### config.mk
export PLATFORM = ihp-sg13g2
export DESIGN_NAME = cla_adder_sequencer
export DESIGN_NICKNAME = d
export VERILOG_FILES = /design/src/rtl/cla_pkg.sv /design/src/rtl/cla_adder_sequencer_cla_adder.sv /design/src/rtl/cla_adder_sequencer.sv
export SDC_FILE = /design/constraint.sdc
export NUM_CORES = 1
export LEC_CHECK = 0
export BUFFER_PORTS_ARGS = -buffer_cell sg13g2_buf_4
export CAP_MARGIN = 5
export CORE_MARGIN = 20
export CORE_UTILIZATION = 50
export DETAILED_ROUTE_END_ITERATION = 10
export PLACE_DENSITY = 0.84
export SYNTH_ARGS = -nofsm -noshare
export SYNTH_HDL_FRONTEND = slang
export SYNTH_SLANG_ARGS = --single-unit
### constraint.sdc
create_clock -name Clock -period 1.45 [get_ports Clock]
set_clock_uncertainty 0.05 [all_clocks]
set_input_delay 0.29 -clock Clock [delete_from_list [all_inputs] [get_ports Clock]]
set_output_delay 0.29 -clock Clock [all_outputs]
set_load 0.03 [all_outputs]
### src/rtl/cla_pkg.sv
// ============================================================================
// Module : cla_pkg
// Brief  : Shared types and helpers for ClaAdder-based controllers.
// Rev    : 1.0  initial release
// ============================================================================
`default_nettype none

package cla_pkg;

    typedef enum logic [1:0] {
        IDLE = 2'b00,
        RUN  = 2'b01,
        DONE = 2'b10
    } cla_seq_state_t;

    // Index register width; a single-entry index still needs one bit.
    function automatic int cla_index_width(input int count);
        return (count > 1) ? $clog2(count) : 1;
    endfunction

endpackage

`default_nettype wire

### src/rtl/cla_adder_sequencer_cla_adder.sv
// ============================================================================
// Module : ClaAdder
// Brief  : Combinational carry-lookahead adder slice with carry-in/carry-out.
// Rev    : 1.0  initial release
// ============================================================================
`default_nettype none

module ClaAdder #(
    parameter int INPUT_BIT_WIDTH = 8
) (
    input  logic [INPUT_BIT_WIDTH-1:0] InputA,
    input  logic [INPUT_BIT_WIDTH-1:0] InputB,
    input  logic                       InputCarry,
    output logic [INPUT_BIT_WIDTH-1:0] Sum,
    output logic                       OutputCarry
);

    logic [INPUT_BIT_WIDTH-1:0] w_gen;
    logic [INPUT_BIT_WIDTH-1:0] w_prop;
    logic [INPUT_BIT_WIDTH:0]   w_carry;
    logic                       w_acc;
    logic                       w_chain;

    assign w_gen  = InputA & InputB;
    assign w_prop = InputA ^ InputB;

    // Each carry is the flat sum-of-products of all lower generates, so no
    // carry depends on another carry.
    always_comb begin
        w_carry    = '0;
        w_acc      = 1'b0;
        w_chain    = 1'b0;
        w_carry[0] = InputCarry;
        for (int i = 0; i < INPUT_BIT_WIDTH; i++) begin
            w_acc   = w_gen[i];
            w_chain = w_prop[i];
            for (int j = i - 1; j >= 0; j--) begin
                w_acc   = w_acc | (w_chain & w_gen[j]);
                w_chain = w_chain & w_prop[j];
            end
            w_carry[i+1] = w_acc | (w_chain & InputCarry);
        end
    end

    assign Sum         = w_prop ^ w_carry[INPUT_BIT_WIDTH-1:0];
    assign OutputCarry = w_carry[INPUT_BIT_WIDTH];

endmodule

`default_nettype wire

### src/rtl/cla_adder_sequencer.sv
// ============================================================================
// Module : cla_adder_sequencer
// Brief  : Wide adder executed slice-by-slice on one shared ClaAdder, with
//          valid/ready handshakes on input and result.
//          Optional macro CLA_SEQ_SUBTRACT_EN adds a Subtract input (A-B).
// Rev    : 1.0  initial release
// ============================================================================
`default_nettype none

module cla_adder_sequencer
    import cla_pkg::*;
#(
    parameter  int WORD_WIDTH  = 8,
    parameter  int WORD_COUNT  = 4,
    localparam int TOTAL_WIDTH = WORD_WIDTH * WORD_COUNT
) (
    input  logic                   Clock,
    input  logic                   ResetN,
    input  logic                   InValid,
    output logic                   InReady,
    input  logic [TOTAL_WIDTH-1:0] InputA,
    input  logic [TOTAL_WIDTH-1:0] InputB,
    input  logic                   InputCarry,
`ifdef CLA_SEQ_SUBTRACT_EN
    input  logic                   Subtract,
`endif
    output logic                   OutValid,
    input  logic                   OutReady,
    output logic [TOTAL_WIDTH-1:0] Sum,
    output logic                   OutputCarry,
    output logic                   Busy
);

    localparam int              IDX_W    = cla_index_width(WORD_COUNT);
    localparam logic [IDX_W-1:0] IDX_LAST = IDX_W'(WORD_COUNT - 1);

    cla_seq_state_t         state_q, state_d;
    logic [TOTAL_WIDTH-1:0] a_q, a_d;
    logic [TOTAL_WIDTH-1:0] b_q, b_d;
    logic [TOTAL_WIDTH-1:0] sum_q, sum_d;
    logic [IDX_W-1:0]       idx_q, idx_d;
    logic                   carry_q, carry_d;
    logic                   cout_q, cout_d;

    logic [WORD_WIDTH-1:0]  w_a_slice;
    logic [WORD_WIDTH-1:0]  w_b_slice;
    logic [WORD_WIDTH-1:0]  w_slice_sum;
    logic                   w_slice_cout;
    logic [TOTAL_WIDTH-1:0] w_b_in;
    logic                   w_carry_in;

`ifdef CLA_SEQ_SUBTRACT_EN
    // Subtraction is A + ~B + 1; inverting at capture keeps the datapath shared.
    assign w_b_in     = Subtract ? ~InputB : InputB;
    assign w_carry_in = Subtract ? 1'b1 : InputCarry;
`else
    assign w_b_in     = InputB;
    assign w_carry_in = InputCarry;
`endif

    always_comb begin
        w_a_slice = '0;
        w_b_slice = '0;
        for (int k = 0; k < WORD_COUNT; k++) begin
            if (idx_q == IDX_W'(k)) begin
                w_a_slice = a_q[k*WORD_WIDTH +: WORD_WIDTH];
                w_b_slice = b_q[k*WORD_WIDTH +: WORD_WIDTH];
            end
        end
    end

    ClaAdder #(
        .INPUT_BIT_WIDTH(WORD_WIDTH)
    ) u_cla_adder (
        .InputA     (w_a_slice),
        .InputB     (w_b_slice),
        .InputCarry (carry_q),
        .Sum        (w_slice_sum),
        .OutputCarry(w_slice_cout)
    );

    always_comb begin
        state_d = state_q;
        a_d     = a_q;
        b_d     = b_q;
        sum_d   = sum_q;
        idx_d   = idx_q;
        carry_d = carry_q;
        cout_d  = cout_q;
        unique case (state_q)
            IDLE: begin
                if (InValid) begin
                    a_d     = InputA;
                    b_d     = w_b_in;
                    carry_d = w_carry_in;
                    idx_d   = '0;
                    sum_d   = '0;
                    state_d = RUN;
                end
            end
            RUN: begin
                carry_d = w_slice_cout;
                for (int k = 0; k < WORD_COUNT; k++) begin
                    if (idx_q == IDX_W'(k)) begin
                        sum_d[k*WORD_WIDTH +: WORD_WIDTH] = w_slice_sum;
                    end
                end
                if (idx_q == IDX_LAST) begin
                    cout_d  = w_slice_cout;
                    state_d = DONE;
                end else begin
                    idx_d = idx_q + IDX_W'(1);
                end
            end
            DONE: begin
                if (OutReady) begin
                    state_d = IDLE;
                end
            end
            default: state_d = IDLE;
        endcase
    end

    always_ff @(posedge Clock or negedge ResetN) begin
        if (!ResetN) begin
            state_q <= IDLE;
            a_q     <= '0;
            b_q     <= '0;
            sum_q   <= '0;
            idx_q   <= '0;
            carry_q <= 1'b0;
            cout_q  <= 1'b0;
        end else begin
            state_q <= state_d;
            a_q     <= a_d;
            b_q     <= b_d;
            sum_q   <= sum_d;
            idx_q   <= idx_d;
            carry_q <= carry_d;
            cout_q  <= cout_d;
        end
    end

    assign InReady     = (state_q == IDLE);
    assign OutValid    = (state_q == DONE);
    assign Busy        = (state_q != IDLE);
    assign Sum         = sum_q;
    assign OutputCarry = cout_q;

endmodule

`default_nettype wire

==> flow_summary.toml, run 1 <==
[placed_design]
dp_cells = 527
place_area_mm2 = 0.0106
portBuffers = 104
place_hpwl_mm = 13.5
gp_congestion = 0.540
place_ws_ns = -0.189

[global_routing]
grt_first_pass_wirelength_mm = 25.5
grt_pass1_vias = 3760
grt_max_degree = 17
grt_overflow_total = 0
antenna_found_initial = 0
track_usage = 0.0775

[cells_and_area]
fill_cells = 757
final_cell_mix = "108 x buf_4, 100 x dfrbpq_1, 74 x mux2_1"
finalInstanceArea_mm2 = 0.0112
final_nets = 628
stdcell_count = 567
antennaDiodeCount = 0
drive_gt1_frac = 0.280
layout_commonest_cell = "buf_4"
area_growth_syn_to_layout_pct = 27.7

[clock_network]
clk_pin_slew_ns = 0.04
htree_levels = 4
clock-sinks = 102
cts_root_buf = "buf_4"
cts_tree = "built"
clk_latency_ns = 0.34
numCtsBuffers = 17
cts_buffer_depth = 2
cts_hold_buf = 0

[sta]
tightest_slew_ns = 0.451
setup_viol = 15
maxSlewViolCount = 0
grt_setup_unrepaired = "true"
maxSlewHeadroom = 0.820
max_freq_ghz = 0.640
fin_crit_sh = 1.08
drv_fanout = 1
layout_setup_ws_ns = -0.112
fin_crit_ns = 1.56
finalHoldViolations = 0

[worst_setup_path]
r2r_start = "idx_q[0]$_DFFE_PN0P_"
critPathTopFamily = "compound AO/OA/AOI/OAI gates"
cp-startpoint = "idx_q[0]$_DFFE_PN0P_"
critPathArrivalTime_ns = 1.71
path_class = "reg -> reg"
critPathBufInv = 2
crit_path_cell_trace = "buf_8, mux4_1, nand2_1, nand3b_1, o21ai_1, o21ai_1, xor2_1, buf_2, o21ai_1"
crit_path_end_kind = "flip-flop"
critPathMaxStageDelay_ns = 0.25
cp.required_ns = 1.60
worstSetupStartpointType = "flip-flop"
crit_slowest_cell = "mux4_1"
crit_path_max_fanout = 5
crit_top_cell = "o21ai_1"

[floorplanning]
pin_count = 105
die_area_mm2 = 0.0297
initial_core_util = 0.516
core-area_mm2 = 0.0170
tapCellCount = 0
die_h_um = 172
rows = 34
die_width_um = 172

[route]
drt_iter0_markers = 152
drc_errors = 0
wl_mm = 16.9
ant_nets = 0
via_per_inst = 6.13
drt_pass1_iterations = 4
wire_per_inst_um = 29.7
via_count = 3476

[run_status]
failed_checks = "max-fanout violations, negative setup slack"
outcome = "complete, but fails checks"

[worst_hold_path]
worstHoldPathType = "in -> reg"
min_from = "InputA[10]"

[synth]
synth_area_mm2 = 0.00875
synth_cell_types = 28
ys_warn_count = 1
syn_area_per_cell_um2 = 23.3
seq_area_frac_synth = 0.571
synth_fp_nets = 444
netlist_instances = 375
yosys_register_bits = 102

[job]
maxCapViolations = 0
final timing paths:
kind	to	slack, ns	cells after the start
worst max-delay path	Sum[6]$_DFFE_PN0P_	-0.11	9
worst min-delay path	a_q[10]$_DFFE_PN0P_	0.09	2
worst max register to register	Sum[6]$_DFFE_PN0P_	-0.11	9
worst min register to register	Sum[5]$_DFFE_PN0P_	0.24	2
max in group asynchronous	Sum[19]$_DFFE_PN0P_	0.78	3
min in group asynchronous	Sum[0]$_DFFE_PN0P_	0.12	1
cells in the mapped netlist:
cell      instances  area [um^2]
dfrbpq_1        102         5000
mux2_1           74         1340
nand2_1          31          225
o21ai_1          29          263
nor2_1           22          160
buf_1            17          123
mux4_1           16          610
nand3_1          11         99.8
xnor2_1          10          145
inv_1             9         49.0
nand3b_1          8          102
a21oi_1           6         54.4
a21o_1            4         50.8
a221oi_1          4         58.1
and2_1            4         36.3
xor2_1            4         58.1
buf_16            3          136
nand2b_1          3         27.2
nand4_1           3         32.7
or2_1             3         27.2
a22oi_1           2         21.7
and3_1            2         25.4
buf_8             2         47.2
nor3_1            2         18.1
buf_2             1         9.07
nand2_2           1         10.9
nor2b_1           1         9.07
nor3_2            1         16.3
kinds of logic after synthesis:
logic type | after synthesis | synth area share
and+or+nand+nor | 92 | 0.0902
buffers and inverters | 32 | 0.0417
xor gates and xnor gates | 14 | 0.0232
AOI/OAI and AO/OA | 45 | 0.0512
DFF | 102 | 0.571
muxes | 90 | 0.223
metrics by stage:
stage | setup TNS [ns] | hold WS, ns | utilization
finish | -0.934 | 0.0875 | 0.659
global route | -3.12 | 0.0533 | 0.659
CTS | -0.843 | 0.0746 | 0.656
detailed placement | -2.38 | 0.229 | 0.624
global placement | -1.06 | 0.225 | 0.624
floorplan | -0.222 | 0.249 | -
layer usage:
metal	track usage	vias up	wire length, um
Metal1	-	1806	-
Metal2	0.191	1611	8670
Metal3	0.126	59	7870
Metal4	0.000155	0	322
Metal5	0	-	0
layout make-up:
type,instances,area [um^2],area share
clock buffers,17,392,0.0350
multi-input cells,241,3440,0.307
repair buffers,188,2250,0.201
flip-flops and latches,102,5000,0.447
inverters,9,49.0,0.00438
clock inverters,10,54.4,0.00487
flip-flops by register name, summed over array words and instances (netlist names):
signal and flops:
idx_q 2, Sum 32, b_q 32, a_q 32
OutputCarry 1, state_q 2, carry_q 1
worst reg2reg max path, delay by kind of cell (launching register included):
kind / cells / stage delay [ns]
AOI/OAI and AO/OA: 3 / 0.36
xor gates and xnor gates: 1 / 0.13
buffers and inverters: 2 / 0.22
DFF: 1 / 0.22
muxes: 1 / 0.26
and+or+nand+nor: 2 / 0.19
timing repair:
action / in CTS / in global routing
setup buffers: 9 / 6
gates resized for setup: 12 / 7
endpoints found under the setup margin: 24 / 31
pin swaps: 15 / 11
cloned: 0 / 0
Power of run 1 is not shown: default switching activity piles up to over one toggle a cycle in this logic, so the estimate is an artifact.
==> run 2: changes to the inputs <==
--- a/config.mk
+++ b/config.mk
@@ -7,10 +7,12 @@
 export LEC_CHECK = 0
 export BUFFER_PORTS_ARGS = -buffer_cell sg13g2_buf_4
 export CAP_MARGIN = 5
+export CELL_PAD_IN_SITES_DETAIL_PLACEMENT = 0
+export CELL_PAD_IN_SITES_GLOBAL_PLACEMENT = 1
 export CORE_MARGIN = 20
-export CORE_UTILIZATION = 50
+export CORE_UTILIZATION = 42
 export DETAILED_ROUTE_END_ITERATION = 10
-export PLACE_DENSITY = 0.84
+export PLACE_DENSITY = 0.85
 export SYNTH_ARGS = -nofsm -noshare
 export SYNTH_HDL_FRONTEND = slang
 export SYNTH_SLANG_ARGS = --single-unit
==> constraint.sdc (replaced) <==
create_clock -name Clock -period 1.45 [get_ports Clock]
set_clock_uncertainty 0.05 [all_clocks]
set_input_delay 0.2175 -clock Clock [delete_from_list [all_inputs] [get_ports Clock]]
set_output_delay 0.2175 -clock Clock [all_outputs]
set_load 0.03 [all_outputs]
==> flow_summary.toml, run 2 (same netlist as run 1, synthesis figures left out) <==
[run_status]
outcome = "complete, but fails checks"
failed_checks = "max-fanout violations, negative setup slack"

[worst_setup_path]
critPathTopFamily = "compound AO/OA/AOI/OAI gates"
critPathBufInv = 2
crit_path_max_fanout = 4
critPathMaxStageDelay_ns = 0.23
crit_path_end_kind = "flip-flop"
crit_top_cell = "o21ai_1"
r2r_start = "idx_q[0]$_DFFE_PN0P_"
path_class = "reg -> reg"
crit_slowest_cell = "mux4_1"
critPathArrivalTime_ns = 1.71
cp.required_ns = 1.56
worstSetupStartpointType = "flip-flop"
cp-startpoint = "idx_q[0]$_DFFE_PN0P_"
crit_path_cell_trace = "buf_8, mux4_1, and2_1, nand3b_1, o21ai_1, o21ai_1, xor2_1, buf_2, o21ai_1"

[sta]
maxSlewViolCount = 0
maxSlewHeadroom = 0.891
drv_fanout = 1
grt_setup_unrepaired = "true"
fin_crit_sh = 1.10
layout_setup_ws_ns = -0.148
setup_viol = 14
hold_slack_ns = 0.0606
fin_crit_ns = 1.60
tightest_slew_ns = 0.273
finalHoldViolations = 0
fin_tns_setup_ns = -1.47
max_freq_ghz = 0.626

[global_routing]
grt_pass1_vias = 3862
grt_max_degree = 17
grt_first_pass_wirelength_mm = 26.3
grt_overflow_total = 0
antenna_found_initial = 0
track_usage = 0.0693

[worst_hold_path]
worstHoldPathType = "in -> reg"
min_from = "InputB[9]"

[route]
drt_pass1_iterations = 4
wl_mm = 17.2
via_count = 3422
ant_nets = 0
via_per_inst = 6.01
dr_wl_metal3_mm = 8.47
wl_metal2_mm = 8.61
wl_metal4_um = 100
drc_errors = 0
wire_per_inst_um = 30.2
drt_iter0_markers = 141

[cells_and_area]
area_growth_syn_to_layout_pct = 31.9
layout_commonest_cell = "buf_4"
utilization = 0.573
final_nets = 630
antennaDiodeCount = 0
final_cell_mix = "106 x buf_4, 100 x dfrbpq_1, 74 x mux2_1"
stdcell_count = 569
drive_gt1_frac = 0.281

[placed_design]
portBuffers = 104
gp_congestion = 0.539
place_hpwl_mm = 13.8
dp_cells = 531

[clock_network]
cts_root_buf = "buf_8"
numCtsBuffers = 17
cts_tree = "built"
clk_latency_ns = 0.29
clk_pin_slew_ns = 0.03
htree_levels = 4
cts_buffer_depth = 2
clock-sinks = 102

[floorplanning]
die_width_um = 184
pin_count = 105
core-area_mm2 = 0.0201
tapCellCount = 0
rows = 37
initial_core_util = 0.435
die_h_um = 184
die_area_mm2 = 0.0340

[job]
maxCapViolations = 0
-- run 2: metal layers --
layer,share of wire,GRT usage,vias to the layer above
Metal1,-,-,1815
Metal2,0.50,0.158,1576
Metal5,0.00012,0,-
Metal3,0.49,0.123,29
Metal4,0.0058,0,2
-- run 2: final timing paths --
path,endpoint,slack [ns],cells past startpoint
max,Sum[14]$_DFFE_PN0P_,-0.15,9
min,b_q[9]$_DFFE_PN0P_,0.06,2
min in group asynchronous,Sum[18]$_DFFE_PN0P_,0.07,1
max reg2reg,Sum[14]$_DFFE_PN0P_,-0.15,9
max in group asynchronous,a_q[15]$_DFFE_PN0P_,0.82,3
min reg2reg,Sum[6]$_DFFE_PN0P_,0.23,2
-- run 2: worst reg2reg max path: stages, from the launching register on --
cell      delay (ns)
dfrbpq_2        0.20
buf_8           0.09
mux4_1          0.23
and2_1          0.09
nand3b_1        0.14
o21ai_1         0.18
o21ai_1         0.15
xor2_1          0.12
buf_2           0.11
o21ai_1         0.10
-- run 2: area by class of cell --
| class | instances | area, um^2 |
|---|---|---|
| Clock inverter | 10 | 54.4 |
| Inverter | 9 | 49.0 |
| Timing Repair Buffer | 190 | 2260 |
| Clock buffer | 17 | 749 |
| Fill cell | 979 | 8590 |
| Sequential cell | 102 | 5000 |
| Multi-Input combinational cell | 241 | 3430 |
-- run 2: repair_timing --
item / in CTS / in global routing
pin swaps: 11 / 8
resized for setup: 6 / 9
hold buffers: 0 / 0
setup endpoints to repair: 22 / 32
setup buffers: 7 / 4
-- run 2: metrics by stage --
step | cell area [um^2] | setup slack, ns
final | 11500 | -0.148
after global placement | 10600 | -0.118
after global routing | 11500 | -0.266
after CTS | 11500 | -0.124
after detailed placement | 10600 | -0.197
after floorplan | 8760 | -0.0431
Power of run 2 is left out for the same reason.
==> run 3: changes to the inputs <==
--- a/config.mk
+++ b/config.mk
@@ -5,7 +5,7 @@
 export SDC_FILE = /design/constraint.sdc
 export NUM_CORES = 1
 export LEC_CHECK = 0
-export BUFFER_PORTS_ARGS = -buffer_cell sg13g2_buf_4
+export BUFFER_PORTS_ARGS = -buffer_cell sg13g2_buf_2
 export CAP_MARGIN = 5
 export CELL_PAD_IN_SITES_DETAIL_PLACEMENT = 0
 export CELL_PAD_IN_SITES_GLOBAL_PLACEMENT = 1
==> flow_summary.toml, run 3 (same netlist as run 1, synthesis figures left out) <==
[worst_setup_path]
worstSetupStartpointType = "flip-flop"
r2r_start = "idx_q[0]$_DFFE_PN0P_"
critPathBufInv = 3
crit_top_cell = "nand3b_1"
critPathTopFamily = "simple AND/OR/NAND/NOR gates"
critPathArrivalTime_ns = 1.71
cp-startpoint = "idx_q[0]$_DFFE_PN0P_"
crit_slowest_cell = "mux4_1"
crit_path_max_fanout = 8
crit_path_cell_trace = "buf_16, mux4_1, and2_1, nand3b_1, o21ai_1, buf_2, and2_2, buf_1, nand3b_1, nand3_1"
path_class = "reg -> reg"
critPathMaxStageDelay_ns = 0.23
cp.required_ns = 1.57
crit_path_end_kind = "flip-flop"

[placed_design]
gp_congestion = 0.534
portBuffers = 104
dp_cells = 533
place_hpwl_mm = 13.7

[floorplanning]
die_h_um = 184
die_width_um = 184
die_area_mm2 = 0.0340
initial_core_util = 0.435
pin_count = 105
rows = 37
tapCellCount = 0
core-area_mm2 = 0.0201

[sta]
maxSlewHeadroom = 0.814
max_freq_ghz = 0.632
fin_crit_sh = 1.09
fin_crit_ns = 1.58
fin_tns_setup_ns = -1.53
finalHoldViolations = 0
setup_viol = 20
tightest_slew_ns = 0.467
layout_setup_ws_ns = -0.131
drv_fanout = 1
maxSlewViolCount = 0
grt_setup_unrepaired = "true"

[route]
via_per_inst = 6.08
wire_per_inst_um = 30.6
via_count = 3483
drc_errors = 0
wl_metal4_um = 225
wl_metal2_mm = 8.74
drt_iter0_markers = 136
wl_mm = 17.5
drt_pass1_iterations = 4
dr_wl_metal3_mm = 8.55
ant_nets = 0

[clock_network]
cts_root_buf = "buf_8"
clock-sinks = 102
htree_levels = 4
clk_latency_ns = 0.30
cts_tree = "built"
cts_hold_buf = 0
numCtsBuffers = 17
clk_pin_slew_ns = 0.03
cts_buffer_depth = 2

[global_routing]
track_usage = 0.0711
antenna_found_initial = 0
grt_first_pass_wirelength_mm = 27.0
grt_max_degree = 17
grt_overflow_total = 0
grt_pass1_vias = 3834

[cells_and_area]
antennaDiodeCount = 0
stdcell_count = 573
final_nets = 634
area_growth_syn_to_layout_pct = 26.2
final_cell_mix = "122 x buf_2, 100 x dfrbpq_1, 74 x mux2_1"
layout_commonest_cell = "buf_2"
drive_gt1_frac = 0.286
fill_cells = 1057

[job]
maxCapViolations = 0

[worst_hold_path]
min_from = "InputA[26]"
worstHoldPathType = "in -> reg"

[run_status]
failed_checks = "max-fanout violations, negative setup slack"
outcome = "complete, but fails checks"
[run 3: routing by layer]
metal	vias to the layer above	global-route usage	share of wire
Metal4	0	0.000802	0.013
Metal3	47	0.121	0.49
Metal5	-	0	0
Metal1	1819	-	-
Metal2	1617	0.168	0.50
[run 3: final cells by class]
class                           instances  area, um^2  share of cell area
Timing Repair Buffer                  194        1750               0.159
Sequential cell                       102        5000               0.452
Multi-Input combinational cell        241        3440               0.312
Inverter                                9        49.0             0.00443
Clock inverter                         10        54.4             0.00493
Clock buffer                           17         749              0.0678
[run 3: repair_timing]
action                                  in CTS  in global routing
pin swaps                                   16                 18
gates cloned                                 0                  0
setup buffers                                8                  6
endpoints found under the setup margin      20                 31
resized for setup                           17                  9
[run 3: per-stage QoR]
| stage | utilization | hold WS (ns) | cell area (um^2) | worst slack [ns] |
|---|---|---|---|---|
| 3_5_place_dp | 0.498 | 0.226 | 10000 | -0.190 |
| 6_report | 0.549 | 0.0568 | 11100 | -0.131 |
| 2_1_floorplan | - | 0.249 | 8760 | -0.0431 |
| 3_3_place_gp | 0.498 | 0.222 | 10000 | -0.125 |
| 4_1_cts | 0.545 | 0.0453 | 11000 | -0.112 |
| 5_1_grt | 0.549 | 0.0362 | 11100 | -0.214 |
[run 3: final timing paths]
| check | end | slack (ns) | cells after the start |
|---|---|---|---|
| max in group asynchronous | a_q[23]$_DFFE_PN0P_ | 0.81 | 3 |
| min in group asynchronous | Sum[1]$_DFFE_PN0P_ | 0.07 | 1 |
| hold reg to reg | Sum[3]$_DFFE_PN0P_ | 0.23 | 2 |
| setup reg to reg | Sum[13]$_DFFE_PN0P_ | -0.13 | 10 |
| setup / recovery | Sum[13]$_DFFE_PN0P_ | -0.13 | 10 |
| hold / removal | a_q[26]$_DFFE_PN0P_ | 0.06 | 2 |
Power of run 3 is left out for the same reason.
